**src/rtl/turbo_enc_ctrl.sv**
```systemverilog
// Sequencing controller for the rate-1/3 NB-IoT turbo encoder: K data triples, 3-cycle trellis
// termination, then 4 tail triples. Optional sticky start-error flag under `TURBO_ERR_EN`.
module turbo_enc_ctrl #(
    parameter int KMAX = 6144,
    parameter int KW   = 13
) (
    input  logic          clk,
    input  logic          rst,
    input  logic          start,
    input  logic [KW-1:0] k_len,
    input  logic          in_valid,
    output logic          in_ready,
    input  logic          x,
    input  logic          xi,
    output logic          out_valid,
    input  logic          out_ready,
    output logic          d0,
    output logic          d1,
    output logic          d2,
    output logic          out_last,
    output logic          busy,
    output logic          done,
    output logic          err
);

    typedef enum logic [1:0] {
        ST_IDLE = 2'd0,
        ST_DATA = 2'd1,
        ST_TERM = 2'd2,
        ST_TAIL = 2'd3
    } state_t;

    state_t        state_r, state_s;
    logic [2:0]    enc1_r, enc2_r;      // {s1, s2, s3}
    logic [KW-1:0] k_r, count_r;
    logic [1:0]    term_r;
    logic [2:0]    tail_cnt_r;
    logic [11:0]   tail_r;              // [11:6] encoder 1 tail bits, [5:0] encoder 2
    logic          out_valid_r, d0_r, d1_r, d2_r, out_last_r, done_r;

    logic          legal_s, out_free_s, in_ready_s, in_fire_s, last_pair_s;
    logic          tail_load_s, last_hs_s;
    logic [3:0]    step1_s, step2_s, tstep1_s, tstep2_s;
    logic          tu1_s, tu2_s;

    // One RSC step: returns {z, next_state}
    function automatic logic [3:0] rsc_step(input logic u, input logic [2:0] s);
        logic a;
        a = u ^ s[1] ^ s[0];
        return {a ^ s[2] ^ s[0], a, s[2], s[1]};
    endfunction

    // Tail input that drives the feedback bit to zero
    function automatic logic tail_in(input logic [2:0] s);
        return s[1] ^ s[0];
    endfunction

    assign legal_s     = (k_len >= KW'(40)) && (k_len <= KW'(KMAX));
    assign out_free_s  = !out_valid_r || out_ready;
    assign in_ready_s  = (state_r == ST_DATA) && out_free_s;
    assign in_fire_s   = in_valid && in_ready_s;
    assign last_pair_s = (count_r == (k_r - KW'(1)));
    assign tail_load_s = (state_r == ST_TAIL) && out_free_s && (tail_cnt_r < 3'd4);
    assign last_hs_s   = (state_r == ST_TAIL) && out_valid_r && out_ready && out_last_r;

    assign step1_s  = rsc_step(x, enc1_r);
    assign step2_s  = rsc_step(xi, enc2_r);
    assign tu1_s    = tail_in(enc1_r);
    assign tu2_s    = tail_in(enc2_r);
    assign tstep1_s = rsc_step(tu1_s, enc1_r);
    assign tstep2_s = rsc_step(tu2_s, enc2_r);

    // State register
    always_ff @(posedge clk or posedge rst) begin
        if (rst) begin
            state_r <= ST_IDLE;
        end else begin
            state_r <= state_s;
        end
    end

    // Next-state logic
    always_comb begin
        state_s = state_r;
        case (state_r)
            ST_IDLE: begin
                if (start && legal_s) state_s = ST_DATA;
                else                  state_s = ST_IDLE;
            end
            ST_DATA: begin
                if (in_fire_s && last_pair_s) state_s = ST_TERM;
                else                          state_s = ST_DATA;
            end
            ST_TERM: begin
                if (term_r == 2'd2) state_s = ST_TAIL;
                else                state_s = ST_TERM;
            end
            ST_TAIL: begin
                if (last_hs_s) state_s = ST_IDLE;
                else           state_s = ST_TAIL;
            end
            default: state_s = ST_IDLE;
        endcase
    end

    // Encoder states, counters and tail capture
    always_ff @(posedge clk or posedge rst) begin
        if (rst) begin
            enc1_r     <= 3'd0;
            enc2_r     <= 3'd0;
            k_r        <= KW'(0);
            count_r    <= KW'(0);
            term_r     <= 2'd0;
            tail_cnt_r <= 3'd0;
            tail_r     <= 12'd0;
        end else begin
            case (state_r)
                ST_IDLE: begin
                    if (start && legal_s) begin
                        k_r        <= k_len;
                        count_r    <= KW'(0);
                        enc1_r     <= 3'd0;
                        enc2_r     <= 3'd0;
                        term_r     <= 2'd0;
                        tail_cnt_r <= 3'd0;
                        tail_r     <= 12'd0;
                    end
                end
                ST_DATA: begin
                    if (in_fire_s) begin
                        enc1_r  <= step1_s[2:0];
                        enc2_r  <= step2_s[2:0];
                        count_r <= count_r + KW'(1);
                    end
                end
                ST_TERM: begin
                    enc1_r <= tstep1_s[2:0];
                    enc2_r <= tstep2_s[2:0];
                    tail_r <= {tail_r[9:6], tu1_s, tstep1_s[3], tail_r[3:0], tu2_s, tstep2_s[3]};
                    term_r <= term_r + 2'd1;
                end
                ST_TAIL: begin
                    if (tail_load_s) begin
                        tail_r     <= {tail_r[8:0], 3'b000};
                        tail_cnt_r <= tail_cnt_r + 3'd1;
                    end
                end
                default: begin
                    term_r <= 2'd0;
                end
            endcase
        end
    end

    // Single-stage output register; data triples take priority over tail triples
    always_ff @(posedge clk or posedge rst) begin
        if (rst) begin
            out_valid_r <= 1'b0;
            d0_r        <= 1'b0;
            d1_r        <= 1'b0;
            d2_r        <= 1'b0;
            out_last_r  <= 1'b0;
            done_r      <= 1'b0;
        end else begin
            done_r <= last_hs_s;
            if (in_fire_s) begin
                out_valid_r <= 1'b1;
                {d0_r, d1_r, d2_r} <= {x, step1_s[3], step2_s[3]};
                out_last_r  <= 1'b0;
            end else if (tail_load_s) begin
                out_valid_r <= 1'b1;
                {d0_r, d1_r, d2_r} <= tail_r[11:9];
                out_last_r  <= (tail_cnt_r == 3'd3);
            end else if (out_valid_r && out_ready) begin
                out_valid_r <= 1'b0;
                out_last_r  <= 1'b0;
            end else begin
                out_valid_r <= out_valid_r;
            end
        end
    end

`ifdef TURBO_ERR_EN
    logic err_r;

    // Sticky flag for starts that arrive while busy or with an out-of-range length
    always_ff @(posedge clk or posedge rst) begin
        if (rst) begin
            err_r <= 1'b0;
        end else if (start && ((state_r != ST_IDLE) || !legal_s)) begin
            err_r <= 1'b1;
        end else begin
            err_r <= err_r;
        end
    end

    assign err = err_r;
`else
    assign err = 1'b0;
`endif

    assign in_ready  = in_ready_s;
    assign out_valid = out_valid_r;
    assign d0        = d0_r;
    assign d1        = d1_r;
    assign d2        = d2_r;
    assign out_last  = out_last_r;
    assign busy      = (state_r != ST_IDLE);
    assign done      = done_r;

endmodule

```
**config.mk**
```make
export PLATFORM = ihp-sg13g2
export DESIGN_NAME = turbo_enc_ctrl
export DESIGN_NICKNAME = d
export VERILOG_FILES = /design/src/rtl/turbo_enc_ctrl.sv
export SDC_FILE = /design/constraint.sdc
export NUM_CORES = 1
export LEC_CHECK = 0
export BUFFER_PORTS_ARGS = -buffer_cell sg13g2_buf_2
export CORE_UTILIZATION = 25
export DETAILED_ROUTE_END_ITERATION = 12
export SLEW_MARGIN = 20
export SYNTH_ARGS = -nofsm -noshare
export SYNTH_HDL_FRONTEND = slang
export SYNTH_SLANG_ARGS = --single-unit
```
**constraint.sdc**
```tcl
create_clock -name clk -period 3 [get_ports clk]
set_input_delay 0.3 -clock clk [delete_from_list [all_inputs] [get_ports clk]]
set_output_delay 0.3 -clock clk [all_outputs]
set_load 0.01 [all_outputs]
```
# ---- Word level (Yosys, flattened, before mapping)
# Cells that the tools add are included.
dict set report totals {
  ff_bits 57
  in_bits 20
  out_inout_bits 9
}
dict set report classes {
  addsub 4
  n_lt_le_gt_ge 3
  eq_ne 9
  n_mux 31
  n_bitwise 18
  n_reduce_logical 28
}
# cell count
set op_table {}
lappend op_table {{12-bit one-hot mux with 3 select lines} 1}
lappend op_table {{13-bit 2-to-1 mux} 2}
lappend op_table {{13-bit one-hot mux with 2 select lines} 1}
lappend op_table {{12-bit 2-to-1 mux} 2}
lappend op_table {{3-bit one-hot mux with 3 select lines} 2}
lappend op_table {{1-bit bitwise XOR} 18}
lappend op_table {{13-bit by 1-bit adder with 13-bit output (second input constant)} 1}
lappend op_table {{13-bit equality test} 1}
lappend op_table {{13-bit by 6-bit >= comparator with 1-bit output (second input constant)} 1}
lappend op_table {{13-bit less-or-equal comparator (second input constant)} 1}
lappend op_table {{1-bit 2-to-1 mux} 13}
lappend op_table {{13-bit by 1-bit subtractor with 13-bit output (second input constant)} 1}
lappend op_table {{3-bit 2-to-1 mux} 4}
lappend op_table {{3-bit AND reduction} 4}
lappend op_table {{1-bit logical AND} 11}
lappend op_table {{2-bit nonzero test} 5}
lappend op_table {{3-bit nonzero test} 3}
lappend op_table {{2-bit one-hot mux with 4 select lines} 1}
lappend op_table {{2-bit equality test (second input constant)} 3}
lappend op_table {{2-bit 2-to-1 mux} 3}
lappend op_table {{2-bit != test (second input constant)} 3}
lappend op_table {{3-bit one-hot mux with 2 select lines} 1}
lappend op_table {{2-bit one-hot mux with 2 select lines} 1}
lappend op_table {{2-bit AND reduction} 2}
lappend op_table {{8 further kinds} 8}

# ---- Logic depth before layout (Yosys ltp)
# Gate-level depths: netlist of the first run.
dict set report depth {
  depth_word 7
  ltp_mapped 8
}

# ---- Worst setup path before layout of the first run
# OpenSTA, ideal clock, no wires.
dict set report synth_timing {
  path_kind {input to register}
  startpoint {in k_len[2]}
  endpoint {reg k_r[4]}
  setup_time_ns 0.122
  arrival_time_ns 1.354
  required_ns 2.878
  path_slack_ns 1.524
  cell_stages 8
  path_cell_list {nor4_1 > nand4_1 > a221oi_1 > buf_2 > and2_1 > buf_2 > buf_4 > mux2_1}
}
dict set report synth_via {
  elab_chain_len 4
}
# element line_no
set synth_lines {}
lappend synth_lines {{from (decl)} 10} ;# input logic [KW-1:0] k_len,
lappend synth_lines {{13-bit by 6-bit >= comparator with 1-bit output or 13-bit less-or-equal comparator (tied branches)} 58} ;# assign legal_s = (k_len >= KW'(40)) && (k_len <= KW'(KMAX));
lappend synth_lines {{1-bit logical AND (*)} 58}
lappend synth_lines {{1-bit logical AND (*)} 119} ;# if (start && legal_s) begin
lappend synth_lines {{2-bit AND reduction (no source line) (*)} n/a}
lappend synth_lines {{to (signal assigned)} 120} ;# k_r <= k_len;
lappend synth_lines {{to (decl)} 35} ;# logic [KW-1:0] k_r, count_r;
# Mark *: on every way between the ends. The rest lies on a longest branch, timed or not.
# A chain may end at the register's enable or synchronous reset.

# ---- Worst setup path after layout of the first run
dict set report layout_timing {
  startpoint {in k_len[5]}
  endpoint {reg k_r[6]}
}
# The elaborated chain is that of the path after synthesis.

==> summary.txt, run 1 <==
Outcome
  • Status: finished with violations
  • Violated checks: max-fanout violations

Clock tree
  • Post-CTS Setup Inserts: 0
  • Post-cts repair resize count: 0
  • Clock Sinks: 57
  • TritonCTS clock tree: done
  • Root buf cell: buf_8
  • Clock buffer count from CTS: 17
  • CTS clk-pin slew, worst paths: 30 ps
  • Htree depth: 4
  • Hold Buf Count CTS: 0
  • Clock latency on the worst-skew pair: 290 ps
  • Deepest clock path buffer count: 2

Global route
  • Vias in the first global route: 2,663
  • Initial antenna violation count: 0
  • Largest net degree at the start of global routing: 17
  • Overflow left after global routing: 0
  • Global-route wire length before repair: 16,300 µm
  • GRT Overall Usage: 4.02%

Pwr
  • Clk pwr share: 44.1%
  • Switching fraction of total power: 17.4%
  • Part of the power in combinational logic: 6.9%
  • Tot Pwr: 2500 µW
  • Switching pwr: 436 µW
  • Power density cells: 363 mW/mm²
  • Internal: 2060 µW
  • Peak VDD IR: 6.34 mV
  • Flop pwr share: 48.9%
  • Leak: 1.01 µW

Worst setup path
  • Flop2flop setup slack: 1300 ps
  • CP peak stage delay: 220 ps
  • Worst Path Max Fanout: 8
  • Worst endpoint required time: 3170 ps
  • CP max-delay cell: nor4_1
  • Worst Setup End Kind: flop
  • Kind of start point of the critical path: primary input
  • Most frequent CP cell: buf_1
  • Critical path class: in -> reg
  • Critical Path AT: 1950 ps
  • Crit-path cells: buf_2 -> nor4_1 -> nand4_1 -> a221oi_1 -> buf_1 -> and2_1 -> buf_1 -> buf_1 -> mux2_1

Final layout
  • Area occupied by multi-input gates: 0.00274 mm²
  • Share of cells above drive strength 1: 12.3%
  • Final instance area: 0.00689 mm²
  • Area Growth Syn to Fin: 18.8%
  • Fillers: 1,449
  • Final #Nets: 420
  • Sequential cell area: 0.00279 mm²
  • Ant diodes: 0

Flow run
  • Max-Cap Viols: 0

Floorplanning
  • Die height: 187 µm
  • Die W: 187 µm
  • Tapcells: 0
  • # IOs: 29
  • Initial Utilization: 25.9%
  • Std cell rows: 39
  • Core area: 0.0224 mm²
  • DIE AREA: 0.0351 mm²

Timing
  • F_max: 0.559 GHz
  • Max-fanout violation count: 1
  • Relative slew slack: 83.2%
  • TNS Setup: 0 ps
  • Slew @ Worst Pin: 421 ps
  • Final setup violation count: 0
  • Fin crit share: 59.6%
  • Hold Fails Final Rpt: 0
  • Slew Viols, Final: 0
  • RSZ-0062 raised after global routing: no
  • Fin crit period: 1790 ps
  • Max Clock Skew: 8.28 ps

Worst hold path
  • Worst min path class: in -> reg

Placement
  • DP Area: 0.00610 mm²
  • Final Wtd Congestion: 0.483
  • Detail Placement HPWL: 7580 µm
  • Port-buffer cells: 27

Synthesis
  • Sequential area share after synthesis: 48.2%
  • Synth top area share: 48.2%
  • Yosys warning total: 1
  • Yosys cell types: 34
  • Syn Area/Cell: 16.9 µm²
  • Gate Count Post-Synth: 343
  • Top post-synthesis cells by area: dfrbpq_1 (48%), mux2_1 (10%), nand2_1 (5.3%)
  • Synth Net Count: 363
  • Cell area after synthesis: 0.00580 mm²
  • Register bit total from synthesis: 57
  • Top cell type by total area after synthesis: dfrbpq_1

Detailed routing
  • Vias: 2,578
  • Drt pass-1 iters: 4
  • Initial DRC Count: 112
  • DR WL/cell: 24.8 µm
  • Post-Route WL: 10,100 µm
  • Top sig layer: Metal4
  • Metal3 WL: 4430 µm
  • Metal2 wire length: 5500 µm
  • Metal4 Routed Length: 132 µm
  • Antenna Nets Post-Route: 0
  • # DRC: 0
  • Via density: 6.37
==> cells in the final DEF (no fill, tap or decap), types with 11 or more instances in the layout <==
cell and count:
a21oi_1 23, buf_1 25, buf_16 16, buf_2 27, dfrbpq_1 57, inv_1 32
mux2_1 33, nand2_1 42, nand3_1 11, nor2_1 16, o21ai_1 28, xnor2_1 14
==> stage by stage <==
step | util [%] | hold WS (ps) | setup slack, ps | std cells
after global routing | 30.8 | 190 | 1040 | 405
after global placement | 27.3 | 294 | 1000 | 381
final | 30.8 | 208 | 1210 | 405
after floorplan | - | 277 | 1490 | 343
after CTS | 30.8 | 197 | 1230 | 405
after detailed placement | 27.3 | 301 | 932 | 381
==> critical path, delay by kind of cell <==
family                 cells  cell delay, ps
buffers and inverters      4             640
multiplexers               1             210
AO/OA/AOI/OAI              1             200
AND/OR/NAND/NOR            3             600
==> power by group through the flow <==
stage,combinational (µW),sequential [µW],clock [µW]
after floorplan,137,1220,0
after global placement,166,1230,0
after detailed placement,172,1230,0
after CTS,174,1230,1120
after global routing,199,1240,1150
final,173,1220,1100
==> layer usage <==
layer | up-vias | track usage [%]
Metal1 | 1347 | -
Metal2 | 1191 | 10.1
Metal3 | 40 | 6.36
Metal4 | 0 | 0
Metal5 | - | 0
==> path summary, 6_finish.rpt <==
kind,from,endpoint,cells after the start
max in group asynchronous,rst,k_r[5],5
hold / removal,k_len[0],k_r[0],2
setup reg to reg,state_r[1],count_r[7],7
min in group asynchronous,rst,d2,2
hold reg to reg,tail_cnt_r[2],tail_cnt_r[2],2
setup / recovery,k_len[5],k_r[6],9
==> cell type report <==
class / instances / share of cell area (%)
clock buffer: 17 / 10.9
clock inverter: 7 / 0.553
inverter: 25 / 1.98
multi-input combinational: 246 / 39.8
sequential: 57 / 40.5
tie: 1 / 0.105
timing repair buffer: 52 / 6.19
==> Yosys cell counts, drive strengths merged <==
library cell,count
nand3,11
nand2b,6
dfrbpq,57
nor2b,5
nand2,43
a221oi,2
nor4,7
xnor2,14
nand4,7
o21ai,28
buf,14
nand3b,2
or2,2
and4,1
or3,10
xor2,9
and2,7
inv,25
nor3,9
and3,1
a21o,2
a22oi,3
mux2,33
mux4,1
a21oi,24
nor2,16
tielo,1
or4,3
==> cells by family after synthesis <==
| family | synth area share [%] |
|---|---|
| and+or+nand+nor | 20.8 |
| AOI/OAI and AO/OA | 9.73 |
| DFF | 48.2 |
| buffers and inverters | 4.47 |
| muxes | 11.0 |
| xor gates and xnor gates | 5.76 |
| other | 0.125 |
==> state kept, by name, indices dropped and copies added (netlist names) <==
signal / cells
k_r: 13
done: 1
d1: 1
d0: 1
term_r: 2
state_r: 2
out_valid: 1
tail_r: 12
enc2_r: 3
count_r: 13
enc1_r: 3
d2: 1
out_last: 1
tail_cnt_r: 3
Note: power is estimated with default switching activity, not from simulation.
==> run 2: changes to the inputs <==
==> constraint.sdc (replaced) <==
create_clock -name clk -period 1.7 [get_ports clk]
set_input_delay 0.17 -clock clk [delete_from_list [all_inputs] [get_ports clk]]
set_output_delay 0.17 -clock clk [all_outputs]
set_load 0.01 [all_outputs]
==> summary.txt, run 2 (synthesized netlist as in run 1, its figures left out) <==
Worst setup path
  • CP max-delay cell: nor4_2
  • Crit path depth: 6
  • Cell family with most CP delay: simple AND/OR/NAND/NOR gates
  • Most frequent CP cell: nor4_2
  • Worst Path Max Fanout: 6
  • Setup crit start: k_r[4]
  • Flop2flop setup slack: 170 ps
  • Worst Setup End Kind: flop
  • RR Startpoint: k_r[4]
  • Worst path buffer plus inverter count: 0
  • Kind of start point of the critical path: flop
  • Crit-path cells: nor4_2 -> nand3_1 -> mux2_1 -> nor4_2 -> nand4_1 -> mux4_1
  • Critical Path AT: 1700 ps
  • R2R depth: 6
  • Worst R2R End: state_r[0]
  • Worst endpoint required time: 1870 ps
  • CP peak stage delay: 260 ps
  • Critical path class: reg -> reg
  • Worst Setup EP: state_r[0]

Global route
  • Vias in the first global route: 2,618
  • Overflow left after global routing: 0
  • Global-route wire length before repair: 16,500 µm
  • GRT Overall Usage: 4.14%
  • Largest net degree at the start of global routing: 17
  • Initial antenna violation count: 0

Clock tree
  • Clock Sinks: 57
  • Hold Buf Count CTS: 0
  • Post-cts repair resize count: 0
  • Root buf cell: buf_8
  • Post-CTS Setup Inserts: 0
  • Clock buffer count from CTS: 17
  • TritonCTS clock tree: done
  • Htree depth: 4
  • Clock latency on the worst-skew pair: 290 ps
  • Deepest clock path buffer count: 2
  • CTS clk-pin slew, worst paths: 30 ps

Detailed routing
  • Post-Route WL: 10,200 µm
  • DR WL/cell: 24.7 µm
  • Vias: 2,497
  • Initial DRC Count: 135
  • Antenna Nets Post-Route: 0
  • Drt pass-1 iters: 4
  • Via density: 6.06
  • # DRC: 0

Final layout
  • Regs by FF count: count_r (13), k_r (13), tail_r (12)
  • Ant diodes: 0
  • Final instance area: 0.00697 mm²
  • Most common cell after layout, fill and taps aside: dfrbpq_1
  • Area Growth Syn to Fin: 20.2%
  • Share of cells above drive strength 1: 13.6%
  • Final #Nets: 427
  • Commonest cells after routing, fill and taps aside: dfrbpq_1 (57), nand2_1 (42), mux2_1 (33), inv_1 (32), buf_2 (31)
  • Post-layout util: 31.2%

Pwr
  • Power density cells: 630 mW/mm²
  • Peak VDD IR: 4.13 mV
  • Leak: 1.00 µW
  • Tot Pwr: 4390 µW

Flow run
  • Max-Cap Viols: 0

Timing
  • RSZ-0062 raised after global routing: no
  • Max-fanout violation count: 1
  • Max Clock Skew: 5.64 ps
  • Hold Fails Final Rpt: 0
  • TNS Setup: 0 ps
  • F_max: 0.652 GHz
  • Relative slew slack: 88.1%
  • Final setup violation count: 0
  • Slew Viols, Final: 0
  • Slew @ Worst Pin: 297 ps
  • Fin crit share: 90.2%
  • Fin crit period: 1530 ps

Placement
  • Port-buffer cells: 27
  • DP Area: 0.00618 mm²
  • Detail Placement HPWL: 7870 µm
  • Final Wtd Congestion: 0.477

Outcome
  • Violated checks: max-fanout violations
  • Status: finished with violations

Floorplanning
  • Initial Utilization: 25.9%
  • Die W: 187 µm
  • Die height: 187 µm
  • DIE AREA: 0.0351 mm²
  • # IOs: 29
  • Tapcells: 0
  • Core area: 0.0224 mm²
  • Std cell rows: 39

Worst hold path
  • Worst min path class: in -> reg
## run 2: power by group
group | internal (µW) | switching, µW
Clock | 1420 | 508
Combinational | 169 | 140
Sequential | 2060 | 99.2
Total | 3640 | 747
## run 2: metal layers
metal	part of all wire (%)	vias to the layer above	wire (µm)	track usage, %
Metal1	-	1362	-	-
Metal2	55	1086	5600	10.4
Metal3	43	47	4330	6.50
Metal4	2.2	2	228	0.0628
Metal5	0.16	-	16	0
## run 2: layout make-up
| cell class | instances | area, µm² |
|---|---|---|
| sequential | 57 | 2790 |
| tie | 1 | 7.26 |
| multi-input combinational | 246 | 2740 |
| fill | 1471 | 15400 |
| clock buffer | 17 | 749 |
| timing repair buffer | 59 | 508 |
| clock inverter | 7 | 38.1 |
| inverter | 25 | 136 |
## run 2: worst min-delay path by stage
| stage | startpoint | to | slack, ps | depth (start not counted) |
|---|---|---|---|---|
| 6_report | k_len[10] | k_r[10] | 70 | 2 |
| 5_1_grt | k_len[10] | k_r[10] | 50 | 2 |
| 4_1_cts | k_len[6] | k_r[6] | 50 | 2 |
| 3_5_place_dp | tail_cnt_r[2] | tail_cnt_r[2] | 290 | 2 |
| 3_3_place_gp | tail_cnt_r[2] | tail_cnt_r[2] | 290 | 2 |
| 2_1_floorplan | tail_r[0] | tail_r[2] | 280 | 2 |
## run 2: through the flow
| step | std cells | setup slack [ps] | hold slack (ps) |
|---|---|---|---|
| finish | 412 | 167 | 74.3 |
| global route | 412 | 40.1 | 48.5 |
| CTS | 412 | 148 | 47.7 |
| detailed placement | 388 | 41.6 | 293 |
| global placement | 388 | 82.7 | 292 |
| floorplan | 343 | 323 | 277 |
